[src/rtl/moore_pattern_tx.sv]
// moore_pattern_tx: sends PATTERN MSB first reps times, GAP idle zeros between words, then a done pulse.
// Define PATTERN_TX_PARITY_EN to append an even-parity bit to every word.
module moore_pattern_tx #(
    parameter int              PAT_W   = 5,
    parameter logic [PAT_W-1:0] PATTERN = 5'b11010,
    parameter int              GAP     = 2
) (
    input  logic       clk,
    input  logic       rst,
    input  logic       start,
    input  logic [3:0] reps,
    output logic       x_out,
    output logic       busy,
    output logic       done
);
    typedef enum logic [1:0] {S_IDLE, S_SEND, S_GAP, S_DONE} state_t;
`ifdef PATTERN_TX_PARITY_EN
    localparam int WORD_W = PAT_W + 1;
`else
    localparam int WORD_W = PAT_W;
`endif
    localparam logic [4:0] LAST     = 5'(WORD_W - 1);
    localparam logic [3:0] GAP_LAST = 4'(GAP - 1);
    state_t           state, state_nx;
    logic [4:0]       idx, idx_nx;
    logic [3:0]       rem_cnt, rem_nx, gap_cnt, gap_nx;
    logic [PAT_W-1:0] pat_sh;
    logic             bit_nx;
    always_comb begin
        state_nx = state;
        idx_nx   = idx;
        rem_nx   = rem_cnt;
        gap_nx   = gap_cnt;
        case (state)
            S_IDLE: if (start && reps != 4'd0) begin
                state_nx = S_SEND;
                rem_nx   = reps;
                idx_nx   = '0;
            end
            S_SEND: if (idx == LAST) begin
                idx_nx = '0;
                gap_nx = '0;
                if (rem_cnt > 4'd1) begin
                    rem_nx   = rem_cnt - 4'd1;
                    state_nx = (GAP == 0) ? S_SEND : S_GAP;
                end else
                    state_nx = S_DONE;
            end else
                idx_nx = idx + 5'd1;
            S_GAP: if (gap_cnt == GAP_LAST) state_nx = S_SEND; else gap_nx = gap_cnt + 4'd1;
            S_DONE: state_nx = S_IDLE;
            default: state_nx = S_IDLE;
        endcase
    end
    // Outputs are registered from the next state so they line up with the state they decode.
    assign pat_sh = PATTERN << idx_nx;
`ifdef PATTERN_TX_PARITY_EN
    assign bit_nx = (idx_nx == 5'(PAT_W)) ? ^PATTERN : pat_sh[PAT_W-1];
`else
    assign bit_nx = pat_sh[PAT_W-1];
`endif
    always_ff @(posedge clk or negedge rst) begin
        if (!rst) begin
            state   <= S_IDLE;
            idx     <= '0;
            rem_cnt <= '0;
            gap_cnt <= '0;
            x_out   <= 1'b0;
            busy    <= 1'b0;
            done    <= 1'b0;
        end else begin
            state   <= state_nx;
            idx     <= idx_nx;
            rem_cnt <= rem_nx;
            gap_cnt <= gap_nx;
            x_out   <= (state_nx == S_SEND) && bit_nx;
            busy    <= state_nx != S_IDLE;
            done    <= state_nx == S_DONE;
        end
    end
endmodule
[config.mk]
export PLATFORM = ihp-sg13g2
export DESIGN_NAME = moore_pattern_tx
export DESIGN_NICKNAME = d
export VERILOG_FILES = /design/src/rtl/moore_pattern_tx.sv
export SDC_FILE = /design/constraint.sdc
export NUM_CORES = 1
export LEC_CHECK = 0
export ABC_AREA = 1
export ABC_CLOCK_PERIOD_IN_PS = 1000
export BUFFER_PORTS_ARGS = -buffer_cell sg13g2_buf_2
export CORE_ASPECT_RATIO = 1.25
export CORE_MARGIN = 20
export CORE_UTILIZATION = 35
export CTS_CLUSTER_SIZE = 4
export DETAILED_ROUTE_END_ITERATION = 12
export PLACE_DENSITY = 0.56
export SLEW_MARGIN = 20
export SYNTH_ARGS = -nofsm -noshare
export SYNTH_HDL_FRONTEND = slang
export SYNTH_SLANG_ARGS = --single-unit
[constraint.sdc]
create_clock -name clk -period 1 [get_ports clk]
set_input_delay 0.15 -clock clk [delete_from_list [all_inputs] [get_ports clk]]
set_output_delay 0.15 -clock clk [all_outputs]
set_load 0.02 [all_outputs]
[ihp-sg13g2_excerpts/config.mk]
# Some lines of ihp-sg13g2/config.mk
# The design's config.mk overrides what is set with ?=.
export DONT_USE_CELLS += \
sg13g2_lgcp_1 \
sg13g2_sighold \
sg13g2_slgcp_1 \
sg13g2_dfrbp_2
export MIN_ROUTING_LAYER    ?= Metal2
export MAX_ROUTING_LAYER    ?= Metal5
[ihp-sg13g2_excerpts/tech.lef]
# Some lines of ihp-sg13g2/lef/sg13g2_tech.lef
LAYER Metal2
  TYPE ROUTING ;
  DIRECTION VERTICAL ;
  PITCH 0.48 ;
  WIDTH 0.20 ;
END Metal2
LAYER Metal3
  TYPE ROUTING ;
  DIRECTION HORIZONTAL ;
  PITCH 0.42 ;
  WIDTH 0.20 ;
END Metal3
LAYER Metal4
  TYPE ROUTING ;
  DIRECTION VERTICAL ;
  PITCH 0.48 ;
  WIDTH 0.20 ;
END Metal4
LAYER Metal5
  TYPE ROUTING ;
  DIRECTION HORIZONTAL ;
  PITCH 0.42 ;
  WIDTH 0.20 ;
END Metal5
# Some lines of ihp-sg13g2/lef/sg13g2_stdcell.lef
SITE CoreSite
  CLASS CORE ;
  SIZE 0.48 BY 3.78 ;
END CoreSite
[ihp-sg13g2_excerpts/setRC.tcl]
# Some lines of ihp-sg13g2/setRC.tcl
# Resistance in kohm and capacitance in pF, per um of wire. Final timing uses extracted values instead.
set_layer_rc -layer Metal2 -resistance 2.53519E-03 -capacitance 1.69121E-04
set_layer_rc -layer Metal3 -resistance 1.54329E-03 -capacitance 1.82832E-04
set_layer_rc -layer Metal4 -resistance 6.31424E-04 -capacitance 1.66454E-04
set_layer_rc -layer Metal5 -resistance 6.84051E-04 -capacitance 8.57431E-05
set_wire_rc -signal -resistance 2.07259E-03 -capacitance 1.73072E-04
set_wire_rc -clock -resistance 2.48603E-03 -capacitance 1.44812E-04
[ihp-sg13g2_excerpts/cells.lib]
/* Parts of the Liberty data used for synthesis and timing (excerpt, values as in the source).
   Cells: for some kinds of gate, the type with the most instances after synthesis of the first run.
   Some cells of the worst setup path after synthesis of the first run are included. Some of that
   path's arcs have their delay table, with only the index points near the path's slews and loads.
   Further tables are examples, with their first few index points only. Everything else is left out.
   */
/* ihp-sg13g2/lib/sg13g2_stdcell_typ_1p20V_25C.lib */
library (sg13g2_stdcell_typ_1p20V_25C) {
  delay_model : table_lookup;
  capacitive_load_unit (1,pf);
  leakage_power_unit : "1pW";
  time_unit : "1ns";
  voltage_unit : "1V";
  input_threshold_pct_fall : 50;
  input_threshold_pct_rise : 50;
  nom_temperature : 25;
  nom_voltage : 1.2;
  output_threshold_pct_fall : 50;
  output_threshold_pct_rise : 50;
  slew_lower_threshold_pct_fall : 20;
  slew_lower_threshold_pct_rise : 20;
  slew_upper_threshold_pct_fall : 80;
  slew_upper_threshold_pct_rise : 80;
  operating_conditions (sg13g2_stdcell_typ_1p20V_25C) {
    process : 1;
    temperature : 25;
    voltage : 1.2;
  }
  power_lut_template (POWER_7x7ds1) {
    variable_1 : input_transition_time;
    variable_2 : total_output_net_capacitance;
  }
  lu_table_template (TIMING_DELAY_7x7ds1) {
    variable_1 : input_net_transition;
    variable_2 : total_output_net_capacitance;
  }
  power_lut_template (passive_POWER_7x1ds1) {
    variable_1 : input_transition_time;
  }
  cell (sg13g2_buf_8) {
    area : 23.5872;
    pin (X) {
      direction : "output";
      function : "A";
      timing () {
        related_pin : "A";
        timing_sense : positive_unate;
        timing_type : combinational;
        cell_rise (TIMING_DELAY_7x7ds1) {
          index_1 ("0.0186, 0.0966");
          index_2 ("0.001, 0.1872");
          values ( \
            "0.0558704, 0.128711", \
            "0.0936785, 0.167695" \
          );
        }
      }
    }
    pin (A) {
      direction : "input";
      capacitance : 0.00856578;
      rise_capacitance : 0.00870885;
      fall_capacitance : 0.00842272;
    }
  }
  cell (sg13g2_dfrbpq_1) {
    area : 48.9888;
    cell_leakage_power : 510.516;
    pin (Q) {
      direction : "output";
      function : "IQ";
      timing () {
        related_pin : "CLK";
        timing_sense : non_unate;
        timing_type : rising_edge;
        cell_rise (TIMING_DELAY_7x7ds1) {
          index_1 ("0.0186, 0.0966, 0.174");
          index_2 ("0.001, 0.0234");
          values ( \
            "0.156312, 0.221556", \
            "0.193883, 0.259702", \
            "0.219552, 0.28525" \
          );
        }
      }
    }
    pin (CLK) {
      direction : "input";
      capacitance : 0.00276968;
      rise_capacitance : 0.00296935;
      fall_capacitance : 0.00253673;
      internal_power () {
        rise_power (passive_POWER_7x1ds1) {
          index_1 ("0.0186, 0.0966");
          values ( \
            "0.0110468, 0.0106605" \
          );
        }
      }
    }
    pin (D) {
      direction : "input";
      capacitance : 0.00141962;
      rise_capacitance : 0.00140953;
      fall_capacitance : 0.00142972;
    }
    pin (RESET_B) {
      direction : "input";
      capacitance : 0.00508666;
      rise_capacitance : 0.00509659;
      fall_capacitance : 0.00507838;
    }
    ff (IQ,IQN) {
      clear : "RESET_B'";
      clocked_on : "CLK";
      next_state : "D";
    }
  }
  cell (sg13g2_inv_4) {
    area : 10.8864;
    pin (Y) {
      direction : "output";
      function : "!(A)";
      timing () {
        related_pin : "A";
        timing_sense : negative_unate;
        timing_type : combinational;
        cell_fall (TIMING_DELAY_7x7ds1) {
          index_1 ("0.0186, 0.0966");
          index_2 ("0.001, 0.0936");
          values ( \
            "0.0162646, 0.0721143", \
            "0.0319803, 0.117677" \
          );
        }
      }
    }
    pin (A) {
      direction : "input";
      capacitance : 0.0112211;
      rise_capacitance : 0.0114223;
      fall_capacitance : 0.0110198;
    }
  }
  cell (sg13g2_nand2_1) {
    area : 7.2576;
    cell_leakage_power : 81.2456;
    pin (Y) {
      direction : "output";
      function : "!(A*B)";
      internal_power () {
        related_pin : "B";
        rise_power (POWER_7x7ds1) {
          index_1 ("0.0186, 0.0966");
          index_2 ("0.001, 0.0234, 0.039");
          values ( \
            "0.00191815, 0.00206323, 0.00203896", \
            "0.00176814, 0.00192937, 0.00193448" \
          );
        }
      }
    }
    pin (A) {
      direction : "input";
      capacitance : 0.00288593;
      rise_capacitance : 0.00292764;
      fall_capacitance : 0.00284422;
    }
    pin (B) {
      direction : "input";
      capacitance : 0.00297812;
      rise_capacitance : 0.00309603;
      fall_capacitance : 0.0028602;
    }
  }
  cell (sg13g2_nand2_2) {
    area : 10.8864;
    pin (Y) {
      direction : "output";
      function : "!(A*B)";
      timing () {
        related_pin : "A";
        timing_sense : negative_unate;
        timing_type : combinational;
        cell_fall (TIMING_DELAY_7x7ds1) {
          index_1 ("0.0186, 0.0966");
          index_2 ("0.001, 0.0468, 0.078");
          values ( \
            "0.027759, 0.128487, 0.194985", \
            "0.0486642, 0.169885, 0.237191" \
          );
        }
      }
    }
    pin (A) {
      direction : "input";
      capacitance : 0.00559162;
      rise_capacitance : 0.00568422;
      fall_capacitance : 0.00549903;
    }
    pin (B) {
      direction : "input";
      capacitance : 0.00571313;
      rise_capacitance : 0.00595231;
      fall_capacitance : 0.00547395;
    }
  }
  cell (sg13g2_nor2_1) {
    area : 7.2576;
    cell_leakage_power : 82.9235;
    pin (Y) {
      direction : "output";
      function : "!(A+B)";
    }
    pin (A) {
      direction : "input";
      capacitance : 0.00304068;
      rise_capacitance : 0.00301218;
      fall_capacitance : 0.00306918;
    }
    pin (B) {
      direction : "input";
      capacitance : 0.00291906;
      rise_capacitance : 0.00299277;
      fall_capacitance : 0.00284534;
    }
  }
  cell (sg13g2_nor2_2) {
    area : 10.8864;
    pin (Y) {
      direction : "output";
      function : "!(A+B)";
      timing () {
        related_pin : "B";
        timing_sense : negative_unate;
        timing_type : combinational;
        cell_fall (TIMING_DELAY_7x7ds1) {
          index_1 ("0.0186, 0.0966");
          index_2 ("0.001, 0.0234");
          values ( \
            "0.0197571, 0.0476104", \
            "0.0386333, 0.0870498" \
          );
        }
      }
    }
    pin (A) {
      direction : "input";
      capacitance : 0.00580332;
      rise_capacitance : 0.0057576;
      fall_capacitance : 0.00584904;
    }
    pin (B) {
      direction : "input";
      capacitance : 0.00560432;
      rise_capacitance : 0.00575112;
      fall_capacitance : 0.00545751;
    }
  }
}
; ---- Word level (Yosys, flattened, before mapping)
; Cells that the tools add are included.
[op_classes]
shifts = 1
reduce_logical = 9
eq_ne = 11
add_sub_neg = 3
order_cmp = 1
muxes = 15
[op_table]
columns = op, n
row1 = two-way mux 4 bit, 5
row2 = one-hot mux 4 bit (2 select lines), 2
row3 = two-way mux 5 bit, 2
row4 = one-hot mux 5 bit (2 select lines), 1
row5 = inequality test 2 bit (second input constant), 4
row6 = one-hot mux 2 bit (4 select lines), 1
row7 = equality test 2 bit (second input constant), 3
row8 = two-way mux 2 bit, 3
row9 = nonzero test 2 bit, 3
row10 = adder 5 x 1 -> 5 bit (second input constant), 1
row11 = equality test 5 x 3 -> 1 bit (second input constant), 1
row12 = << shifter 5 x 5 -> 5 bit (first input constant), 1
row13 = adder 4 x 1 -> 4 bit (second input constant), 1
row14 = equality test 2 x 1 -> 1 bit (second input constant), 2
row15 = equality test 4 x 1 -> 1 bit (second input constant), 1
row16 = greater-than comparator 4 x 1 -> 1 bit (second input constant), 1
row17 = AND reduction 4 bit, 1
row18 = nonzero test 4 bit, 1
row19 = subtractor 4 x 1 -> 4 bit (second input constant), 1
row20 = AND reduction 3 bit, 1
row21 = logical AND 1 bit, 2
row22 = logical NOT 2 bit, 1
row23 = two-way mux 1 bit, 1
[word_totals]
ff_bits = 18

; ---- Depth between registers and ports, before layout
; Gate-level depths: netlist of the first run.
[logic_depth]
word_depth = 6
depth_mapped = 9

; ---- Least setup slack after synthesis of the first run
; Ideal clock, no wire load.
[synth_path]
path_kind = reg-to-reg
start = reg state[0]
end = reg x_out
slack_ns = 0.110
arrival_time_ns = 0.772
setup_time_ns = 0.118
path_stages_with_launch = 10
n_path_buf = 1
period_less_slack_ns = 0.890
cell_sequence = dfrbpq_1 > inv_4 > nor2_2 > buf_8 > nand4_1 > nand2_2 > nor2_2 > nor2_2 > nand2_2 > nor2_2
[synth_between]
elab_chain_cells = 4
elab_cells_between_ends = 12
cone_classes = eq/ne (4) / shift (1) / mux (5) / reduce/logical (2)
[synth_lines]
columns = element, line
row1 = start: declaration, 24  ; state_t state, state_nx;
row2 = start signal: assignment, 72  ; state <= state_nx;
row3 = equality test 2 x 1 -> 1 bit (tied with other cells), 34  ; case (state)
row4 = one-hot mux 5 bit (2 select lines) / one-hot mux 2 bit (4 select lines) (equally long branches), 34
row5 = << shifter 5 x 5 -> 5 bit / equality test 2 x 1 -> 1 bit (equally long branches), "56, 76"
row6 = logical AND 1 bit (*), 76  ; x_out <= (state_nx == S_SEND) && bit_nx;
row7 = end signal: assignment, 76
row8 = end: declaration, 12  ; output logic x_out,
; Mark *: on every way between the ends. The rest lies on a longest branch, timed or not.
; A chain may end at the register's enable or synchronous reset.

; ---- Worst setup path after layout of the first run
[layout_path]
start = reg idx[0]
end = reg rem_cnt[1]
[layout_between]
elab_chain_cells = 3
[layout_lines]
columns = element, line
row1 = start: declaration, 25  ; logic [4:0] idx, idx_nx;
row2 = start signal: assignment, 73  ; idx <= idx_nx;
row3 = equality test 5 x 3 -> 1 bit, 40  ; S_SEND: if (idx == LAST) begin
row4 = inequality test 2 bit (no source line), --
row5 = AND reduction 4 bit (no source line), --
row6 = end signal: assignment, 74  ; rem_cnt <= rem_nx;
row7 = end: declaration, 26  ; logic [3:0] rem_cnt, rem_nx, gap_cnt, gap_nx;
; No other way between the ends.

; ---- The excerpt's cells in the synthesized netlist of the first run
[synth_cell_usage]
columns = lib_cell, n, area_um2
row1 = nand2_1, 25, 181.4
row2 = dfrbpq_1, 18, 881.8
row3 = nor2_1, 16, 116.1
row4 = nor2_2, 5, 54.4
row5 = nand2_2, 3, 32.7
row6 = buf_8, 1, 23.6
row7 = inv_4, 1, 10.9
row8 = other types (14), 55, 480.8
row9 = all cells, 124, 1781.7

; ---- Cell delays on the worst setup path before layout of the first run
; Ideal clock, no wire load.
[synth_path_start]
path_kind = reg-to-reg
launch_clock_arrival_ns = 0.0000
[synth_path_arcs]
columns = lib_cell, arc, edge_in_out, input_transition_ns, load_cap_pF, cell_delay_ns
row1 = dfrbpq_1, CLK -> Q, rise -> rise, 0.0000, 0.0144, 0.1864
row2 = inv_4, A -> Y, rise -> fall, 0.0687, 0.0084, 0.0323
row3 = nor2_2, B -> Y, fall -> rise, 0.0211, 0.0145, 0.0731
row4 = buf_8, A -> X, rise -> rise, 0.0786, 0.0340, 0.0980
row5 = nand4_1, A -> Y, rise -> fall, 0.0328, 0.0083, 0.1208
row6 = nand2_2, B -> Y, fall -> rise, 0.1293, 0.0116, 0.0758
row7 = nor2_2, B -> Y, rise -> fall, 0.0565, 0.0142, 0.0512
row8 = nor2_2, B -> Y, fall -> rise, 0.0380, 0.0057, 0.0511
row9 = nand2_2, A -> Y, rise -> fall, 0.0481, 0.0055, 0.0462
row10 = nor2_2, B -> Y, fall -> rise, 0.0343, 0.0014, 0.0365
[synth_capture]
arrival_time_ns = 0.7715
t_required_ns = 0.8820
slack_ns = 0.1105

==> results of run 1 <==
==> power groups by stage <==
stage / combinational, W / sequential, W / clock, W
after detailed placement: 0.0000383 / 0.000961 / 0
after floorplan: 0.0000156 / 0.000961 / 0
after CTS: 0.0000388 / 0.000951 / 0.000365
after global routing: 0.0000431 / 0.000951 / 0.000398
final: 0.0000383 / 0.000952 / 0.000353
after global placement: 0.0000379 / 0.000960 / 0
==> state kept, by name (all words and copies together) (netlist names) <==
register and cells:
idx 5, done 1, gap_cnt 4, rem_cnt 4, state 2, x_out 1
busy 1
==> layer usage <==
metal,track usage,vias up,part of all wire,wire [um]
Metal5,0,-,0,0
Metal4,0,0,0.0095,26
Metal3,0.0565,6,0.43,1180
Metal2,0.0860,338,0.56,1520
Metal1,-,461,-,-
==> metrics by stage <==
| stage | TNS, ps | worst slack (ps) | cell area, um^2 | hold slack [ps] | total power, W |
|---|---|---|---|---|---|
| floorplan | 0 | 110 | 1780 | 247 | 0.000976 |
| global placement | 0 | 34.9 | 1900 | 303 | 0.000998 |
| detailed placement | 0 | 33.4 | 1900 | 313 | 0.000999 |
| CTS | 0 | 12.4 | 1980 | 141 | 0.00135 |
| global route | -294 | -67.6 | 2030 | 133 | 0.00139 |
| finish | 0 | 26.9 | 2030 | 146 | 0.00134 |
==> worst paths after layout <==
check	start	to	slack, ps	cells after the start
setup / recovery	idx[0]$_DFF_PN0_	rem_cnt[1]$_DFFE_PN0P_	30	7
hold / removal	rst	busy$_DFF_PN0_	150	1
setup reg to reg	idx[0]$_DFF_PN0_	rem_cnt[1]$_DFFE_PN0P_	30	7
hold reg to reg	gap_cnt[0]$_DFFE_PN0P_	gap_cnt[0]$_DFFE_PN0P_	320	1
max in group asynchronous	rst	gap_cnt[1]$_DFFE_PN0P_	570	2
min in group clk	reps[0]	rem_cnt[0]$_DFFE_PN0P_	190	3
==> what timing repair did <==
action | CTS | global route
endpoints found under the setup margin | 0 | 7
setup buffers | 0 | 5
resized for setup | 0 | 4
==> cell type report <==
class / instances / area, um^2 / area share
clock inverter: 2 / 10.9 / 0.00537
clock buffer: 5 / 72.6 / 0.0358
timing repair buffer: 22 / 176 / 0.0868
inverter: 19 / 112 / 0.0555
multi-input combinational: 86 / 767 / 0.379
sequential: 18 / 887 / 0.438
==> synth_stat cells (all sizes together) <==
cell type	n	area share
nand2	28	0.12
nor2	21	0.096
inv	19	0.063
dfrbpq	18	0.49
nand3	11	0.056
o21ai	9	0.046
a21oi	5	0.025
nor2b	3	0.019
xnor2	3	0.024
nand2b	2	0.013
a21o	1	0.0071
buf	1	0.013
nand3b	1	0.0071
nand4	1	0.0061
xor2	1	0.0081
==> cell families after synthesis <==
| family | Yosys count | synth area share |
|---|---|---|
| AO/OA/AOI/OAI | 15 | 0.0784 |
| XOR/XNOR | 4 | 0.0326 |
| buffers and inverters | 20 | 0.0764 |
| flip-flops | 18 | 0.495 |
| AND/OR/NAND/NOR | 67 | 0.318 |
==> metrics, run 1 <==
status finished clean; VDD IR max 0.00448 V; drt first-iter violations 40; Slew Limit Fails 0; Rel. slew slack 0.911; number of nets in the layout 159; Area Overhead vs Synth 13.7%; min-delay worst type in2async; Pre-antenna DRT Iters 4; hold buffers post-CTS 0; GRT overflow 0; initial antenna violation count 0; Post-Place Cells 140; Final Setup Violations 0; Synth warnings 1; final hold violation count 0; CTS Buf Count 5; Avg WL per Cell 17.9 um; GRT Total Usage 0.0346; Gate power share 0.029; Tmin final 973 ps; Mapped Nets 131; worst path bufs/invs 0; post-route ant nets 0; WP data arrival 1030 ps; critical path required time 1060 ps; Die W 104 um; max cap viols 0; Clock transition at path regs 40 ps; number of global-route vias before repair 812; GPL Wtd Cong 0.484; kind of critical path reg2reg; Clock Latency Late Sink 190 ps; worst path cell trace nor2_2 > nand3_1 > nand2_2 > nand2_2 > nor2b_2 > nand2_1 > o21ai_1; num tapcells 0; Seq/Total Area, Yosys 0.495; Setup crit start kind register; Worst path most repeated cell nand2_2; pwr/cell area 663 nW/um^2; number of synthesized register bits 18; fmax 1.03 GHz; Die H 120 um; pins over their fanout limit 0; CP peak stage delay 200 ps; global-route wire length before repair 4520 um; P_sw 0.000190 W; maximum clock path buffer count 2; Seq pwr share 0.708; RSZ-0062 raised after global routing yes; initial core utilization 0.372; Int Power 0.00115 W; commonest non-fill, non-tap cells in the layout nand2_1 (25), inv_1 (18), nor2_1 (15), dfrbpq_1 (15), buf_1 (13); Max stage delay cell, worst path dfrbpq_2; Leak 178 nW; total wire length 2730 um; DR vias/cell 5.30; sw frac 0.141; Root Driver buf_4; endpoint class of the critical path register; number of buffers added on ports 9; antenna cells 0; share of layout cells above drive strength 1 0.211; Residual DRC 0; post-DP HPWL 2140 um; worst-margin pin slew 224 ps; synthesized area 1780 um^2; Crit path max-delay family simple AND/OR/NAND/NOR gates; post-layout util 0.423; most common cell after layout, fill and taps aside nand2_1; final period utilization 0.973; I/O pin count 10; die area 12,400 um^2; via count 805; count of cell types in the netlist 21; Crit Path Max Fanout 8; clock sinks 18; row count 20; Cell Count, Final, Fillers Out 152; # fillers 314; TritonCTS clock tree built; number of H-tree levels 2; core area 4790 um^2; largest net degree at the start of global routing 9; skew final 3.53 ps; Clock power frac 0.263; Post-Syn Instances 124; Mapped Avg Cell Area 14.4 um^2
No activity file was read; power rests on OpenSTA's default activity.
==> run 2, diff against run 1 <==
--- a/config.mk
+++ b/config.mk
@@ -9,7 +9,6 @@
 export ABC_CLOCK_PERIOD_IN_PS = 1000
 export BUFFER_PORTS_ARGS = -buffer_cell sg13g2_buf_2
 export CORE_ASPECT_RATIO = 1.25
-export CORE_MARGIN = 20
 export CORE_UTILIZATION = 35
 export CTS_CLUSTER_SIZE = 4
 export DETAILED_ROUTE_END_ITERATION = 12
==> run 2 against run 1 <==
- flip-flop and latch count stayed put
- the run now ends with setup timing unresolved
- sequential share of layout area is 0.81 points lower
- total power is 0.43% higher
- core utilization is 0.80 points higher
==> metrics, run 2 (synthesis gave the netlist of run 1 again) <==
number of global-route vias before repair 857 (was 812); maximum clock path buffer count 2 (unchanged); GRT overflow 0 (unchanged); drt first-iter violations 54 (was 40); Root Driver buf_4 (unchanged); clock sinks 18 (unchanged); Tmin final 1030 ps (was 973 ps); number of buffers added on ports 9 (unchanged); setup TNS -33.8 ps (was 0 ps); post-route ant nets 0 (unchanged); critical path required time 1060 ps (about the same); commonest non-fill, non-tap cells in the layout nand2_1 (24), inv_1 (17), dfrbpq_1 (15), buf_1 (15), nor2_1 (14) (was nand2_1 (25), inv_1 (18), nor2_1 (15), dfrbpq_1 (15), buf_1 (13)); WP data arrival 1080 ps (was 1030 ps); die area 11,300 um^2 (was 12,400 um^2); Crit Path Max Fanout 8 (unchanged); total power 0.00135 W (was 0.00134 W); VDD IR max 0.00491 V (was 0.00448 V); post-layout util 0.431 (was 0.423); I/O pin count 10 (unchanged); Pre-antenna DRT Iters 4 (unchanged); reg-to-reg endpoint rem_cnt[1]$_DFFE_PN0P_ (unchanged); pwr/cell area 653 nW/um^2 (was 663 nW/um^2); Max stage delay cell, worst path dfrbpq_2 (unchanged); Residual DRC 0 (unchanged); antenna cells 0 (unchanged); final period utilization 1.03 (was 0.973); worst path cell trace inv_2 > nor2_2 > nand3_1 > nand2_2 > nand2_2 > nor2b_2 > nand2_1 > o21ai_1 (was nor2_2 > nand3_1 > nand2_2 > nand2_2 > nor2b_2 > nand2_1 > o21ai_1); CP peak stage delay 200 ps (about the same); kind of critical path reg2reg (unchanged); global-route wire length before repair 4910 um (was 4520 um); CTS Buf Count 5 (unchanged); Setup crit start kind register (unchanged); Leak 177 nW (was 178 nW); largest net degree at the start of global routing 9 (unchanged); largest register by flop count idx (unchanged); skew final 0.795 ps (was 3.53 ps); Worst path most repeated cell nand2_2 (unchanged); Register-to-Register Path Depth 8 (was 7); number of nets in the layout 162 (was 159); Area Overhead vs Synth 15.9% (was 13.7%); GPL Wtd Cong 0.473 (was 0.484); area of the multi-input gates 780 um^2 (was 767 um^2); Avg WL per Cell 18.9 um (was 17.9 um); RSZ-0062 raised after global routing yes (unchanged); Crit Reg-Reg Startpoint idx[2]$_DFF_PN0_ (was idx[0]$_DFF_PN0_); pins over their fanout limit 0 (unchanged); Crit path max-delay family simple AND/OR/NAND/NOR gates (unchanged); total wire length 2920 um (was 2730 um); Clock Latency Late Sink 190 ps (about the same); via count 809 (was 805); FF/Latch Area 887 um^2 (unchanged); # fillers 316 (was 314); Clock transition at path regs 40 ps (about the same); endpoint class of the critical path register (unchanged); fmax 0.974 GHz (was 1.03 GHz); post-DP HPWL 2230 um (was 2140 um); hold buffers post-CTS 0 (unchanged); Die W 98.8 um (was 104 um); share of layout cells above drive strength 1 0.239 (was 0.211); worst-margin pin slew 255 ps (was 224 ps); Largest register FFs 5 (unchanged); Die H 115 um (was 120 um); num tapcells 0 (unchanged); Place WS 14.9 ps (was 33.4 ps); post-route setup slack -27.0 ps (was 26.9 ps); failing checks setup timing; core area 4790 um^2 (unchanged); initial core utilization 0.372 (unchanged); top flop regs idx (5), gap_cnt (4), rem_cnt (4) (unchanged); GRT Total Usage 0.0418 (was 0.0346); worst path bufs/invs 1 (was 0); R2R Setup Slk -30 ps (was 30 ps); Slew Limit Fails 0 (unchanged); DR vias/cell 5.22 (was 5.30); status finished with violations (was finished clean); row count 20 (unchanged); Final Setup Violations 3 (was 0); initial antenna violation count 0 (unchanged); min-delay worst type in2async (unchanged); most common cell after layout, fill and taps aside nand2_1 (unchanged); TritonCTS clock tree built (unchanged); Rel. slew slack 0.898 (was 0.911); number of H-tree levels 2 (unchanged); max cap viols 0 (unchanged); final hold violation count 0 (unchanged)
-- run 2: cell types whose count changed in the layout (fill, tap and decap cells not counted), sizes merged --
cell	before	now
buf	27	30
-- run 2: power breakdown --
part	internal (W)	switching (W)
clock	0.000189	0.000168
sequential	0.000948	0.00000357
combinational	0.0000155	0.0000240
-- run 2: worst max path at each step --
stage / startpoint / to / cells after the start
5_1_grt: idx[2]$_DFF_PN0_ / rem_cnt[1]$_DFFE_PN0P_ / 8
6_report: idx[2]$_DFF_PN0_ / rem_cnt[1]$_DFFE_PN0P_ / 8
3_5_place_dp: idx[2]$_DFF_PN0_ / rem_cnt[2]$_DFFE_PN0P_ / 8
3_3_place_gp: idx[2]$_DFF_PN0_ / rem_cnt[2]$_DFFE_PN0P_ / 8
2_1_floorplan: state[0]$_DFF_PN0_ / x_out$_DFF_PN0_ / 9
4_1_cts: idx[0]$_DFF_PN0_ / rem_cnt[2]$_DFFE_PN0P_ / 7
-- run 2: layer usage --
layer | track usage | routed length, um
Metal2 | 0.112 | 1780
Metal3 | 0.0614 | 1130
Metal4 | 0 | 16
Metal5 | 0 | 0
-- run 2: worst reg2reg max path: cells and delay by family (launching register included) --
family / cells / stage delay (ps)
flip-flops: 1 / 200
AO/OA/AOI/OAI: 1 / 60
buffers and inverters: 1 / 40
AND/OR/NAND/NOR: 6 / 610
-- run 2: final cells by class --
| cell class | instances | area share |
|---|---|---|
| sequential | 18 | 0.430 |
| inverter | 19 | 0.0554 |
| timing repair buffer | 25 | 0.0967 |
| clock inverter | 2 | 0.00527 |
| clock buffer | 5 | 0.0351 |
| multi-input combinational | 86 | 0.378 |
-- run 2: timing repair --
| item | 4_1_cts | 5_1_grt |
|---|---|---|
| endpoints found under the hold margin | 0 | 0 |
| setup endpoints to repair | 2 | 9 |
| setup buffers | 0 | 7 |
| resized for setup | 1 | 8 |
| pin swaps | 0 | 5 |
-- run 2: metrics by stage --
step                      instances  hold slack [ps]  area [um^2]
final                           155              147         2060
after global routing            155              137         2060
after CTS                       148              143         1990
after detailed placement        141              312         1910
after global placement          141              310         1910
after floorplan                 124              247         1780
==> run 3, diff against run 2 <==
--- a/config.mk
+++ b/config.mk
@@ -8,11 +8,13 @@
 export ABC_AREA = 1
 export ABC_CLOCK_PERIOD_IN_PS = 1000
 export BUFFER_PORTS_ARGS = -buffer_cell sg13g2_buf_2
+export CAP_MARGIN = 40
 export CORE_ASPECT_RATIO = 1.25
 export CORE_UTILIZATION = 35
 export CTS_CLUSTER_SIZE = 4
 export DETAILED_ROUTE_END_ITERATION = 12
 export PLACE_DENSITY = 0.56
+export RECOVER_POWER = 25
 export SLEW_MARGIN = 20
 export SYNTH_ARGS = -nofsm -noshare
 export SYNTH_HDL_FRONTEND = slang
==> run 3 against run 2 <==
- the flow still finishes with violations (setup timing)
- wire length hardly changed
- worst setup slack is essentially flat
- clock power barely moved
- combinational power decreased by 1%
- sequential power barely moved
- via count unchanged
- cell count unchanged
- fmax barely moved
- first-iteration DRC count stayed put
- clock-buffer cell count is the same
- highest routed layer unchanged
==> metrics, run 3 (synthesis gave the netlist of run 1 again) <==
status finished with violations (unchanged); failing checks setup timing (unchanged); Root Driver buf_4 (unchanged); Clock power frac 0.265 (about the same); Leak 177 nW (about the same); busiest metal layer after global routing Metal2 (unchanged); number of H-tree levels 2 (unchanged); routing usage on Metal2 0.112 (unchanged); Seq pwr share 0.706 (was 0.705); post-route ant nets 0 (unchanged); Int Power 0.00115 W (about the same); number of buffers added on ports 9 (unchanged); P_sw 0.000196 W (about the same); Register-to-Register Path Depth 8 (unchanged); Max stage delay cell, worst path dfrbpq_2 (unchanged); worst-margin pin slew 255 ps (about the same); row count 20 (unchanged); Largest register FFs 5 (unchanged); RSZ-0062 raised after global routing yes (unchanged); final period utilization 1.03 (about the same); Tmin final 1030 ps (about the same); Crit Path Max Fanout 8 (unchanged); largest net degree at the start of global routing 9 (unchanged); commonest non-fill, non-tap cells in the layout nand2_1 (24), inv_1 (17), buf_1 (16) (was nand2_1 (24), inv_1 (17), dfrbpq_1 (15), buf_1 (15), nor2_1 (14)); core area 4790 um^2 (unchanged); Slew Limit Fails 0 (unchanged); num tapcells 0 (unchanged); Setup crit start idx[2]$_DFF_PN0_ (unchanged); largest register by flop count idx (unchanged); hold buffers post-CTS 0 (unchanged); maximum clock path buffer count 2 (unchanged); GRT overflow 0 (unchanged); R2R Setup Slk -30 ps (about the same); Residual DRC 0 (unchanged); GR Util Metal4 0 (unchanged); hold slack 179 ps (was 147 ps); Area Overhead vs Synth 15.8% (was 15.9%); kind of critical path reg2reg (unchanged); antenna cells 0 (unchanged); GPL Wtd Cong 0.473 (unchanged); Rel. slew slack 0.898 (about the same); pwr/cell area 654 nW/um^2 (was 653 nW/um^2); initial core utilization 0.372 (unchanged); fmax 0.974 GHz (about the same); DR vias/cell 5.22 (unchanged); pins over their fanout limit 0 (unchanged); reg-to-reg endpoint rem_cnt[1]$_DFFE_PN0P_ (unchanged); Worst path most repeated cell nand2_2 (unchanged); critical path required time 1060 ps (about the same); worst setup path end rem_cnt[1]$_DFFE_PN0P_ (unchanged); final hold violation count 0 (unchanged); clock sinks 18 (unchanged); global-route track usage on Metal3 0.0614 (unchanged); skew final 0.795 ps (about the same); sw frac 0.145 (about the same); Setup crit start kind register (unchanged); TritonCTS clock tree built (unchanged); max cap viols 0 (unchanged); top flop regs idx (5), gap_cnt (4), rem_cnt (4) (unchanged); worst path cell trace inv_2 > nor2_2 > nand3_1 > nand2_2 > nand2_2 > nor2b_2 > nand2_1 > o21ai_1 (unchanged); Clock transition at path regs 40 ps (about the same); share of layout cells above drive strength 1 0.232 (was 0.239); post-route setup slack -27.0 ps (about the same); WP data arrival 1080 ps (about the same); Avg WL per Cell 18.9 um (about the same); total wire length 2920 um (about the same); initial antenna violation count 0 (unchanged); global-route wire length before repair 4910 um (unchanged); VDD IR max 0.00491 V (about the same); Crit Reg-Reg Startpoint idx[2]$_DFF_PN0_ (unchanged); post-DP HPWL 2230 um (unchanged); CP peak stage delay 200 ps (about the same); die area 11,300 um^2 (unchanged); Clock Latency Late Sink 190 ps (about the same); number of nets in the layout 162 (unchanged); CTS Buf Count 5 (unchanged); Gate power share 0.029 (about the same); via count 809 (unchanged); Die W 98.8 um (unchanged); number of global-route vias before repair 857 (unchanged); # fillers 316 (unchanged); Die H 115 um (unchanged); most common cell after layout, fill and taps aside nand2_1 (unchanged); min-delay worst type in2async (unchanged); Pre-antenna DRT Iters 4 (unchanged); I/O pin count 10 (unchanged); GRT Total Usage 0.0418 (unchanged); drt first-iter violations 54 (unchanged); Final Setup Violations 3 (unchanged); total power 0.00135 W (about the same); endpoint class of the critical path register (unchanged)
==> run 3: cell type report <==
cell class                      instances  area, um^2  area share
Timing Repair Buffer                   25         198      0.0959
Clock buffer                            5        72.6      0.0352
Clock inverter                          2        10.9     0.00528
Inverter                               19         114      0.0554
Sequential cell                        18         887       0.430
Multi-Input combinational cell         86         780       0.378
==> run 3: worst min-delay path by stage <==
stage                     cells past startpoint                     end  slack [ps]
after floorplan                               0          busy$_DFF_PN0_         250
after global placement                        2  gap_cnt[3]$_DFFE_PN0P_         310
after detailed placement                      2  rem_cnt[3]$_DFFE_PN0P_         310
after CTS                                     1         x_out$_DFF_PN0_         140
after global routing                          1         x_out$_DFF_PN0_         180
final                                         1         x_out$_DFF_PN0_         180
==> run 3: critical path: cells and delay by family (launching register included) <==
family,cells,cell delay (ps)
buffers and inverters,1,40
AND/OR/NAND/NOR,6,610
flip-flops,1,200
AO/OA/AOI/OAI,1,60
==> run 3: per-stage QoR <==
stage	worst slack (ps)	setup TNS (ps)	area (um^2)	util	instances
floorplan	110	0	1780	-	124
CTS	5.28	0	1990	0.416	148
finish	-27.0	-33.8	2060	0.431	155
detailed placement	14.9	0	1910	0.398	141
global placement	37.0	0	1910	0.398	141
global route	-86.7	-447	2060	0.431	155
==> run 3: power by group through the flow <==
| stage | registers [W] | logic, W | clock network [W] |
|---|---|---|---|
| global placement | 0.000961 | 0.0000381 | 0 |
| floorplan | 0.000961 | 0.0000156 | 0 |
| detailed placement | 0.000961 | 0.0000394 | 0 |
| CTS | 0.000951 | 0.0000394 | 0.000373 |
| finish | 0.000952 | 0.0000391 | 0.000358 |
| global route | 0.000951 | 0.0000436 | 0.000412 |
==> run 3: what timing repair did <==
action	CTS	global route
gates resized for setup	1	8
pin swaps	0	5
setup endpoints to repair	2	9
setup buffers	0	7
==> run 3: routing by layer <==
metal / routed length (um) / share of wire
Metal2: 1780 / 0.61
Metal3: 1130 / 0.38
Metal4: 19 / 0.0065
Metal5: 0 / 0
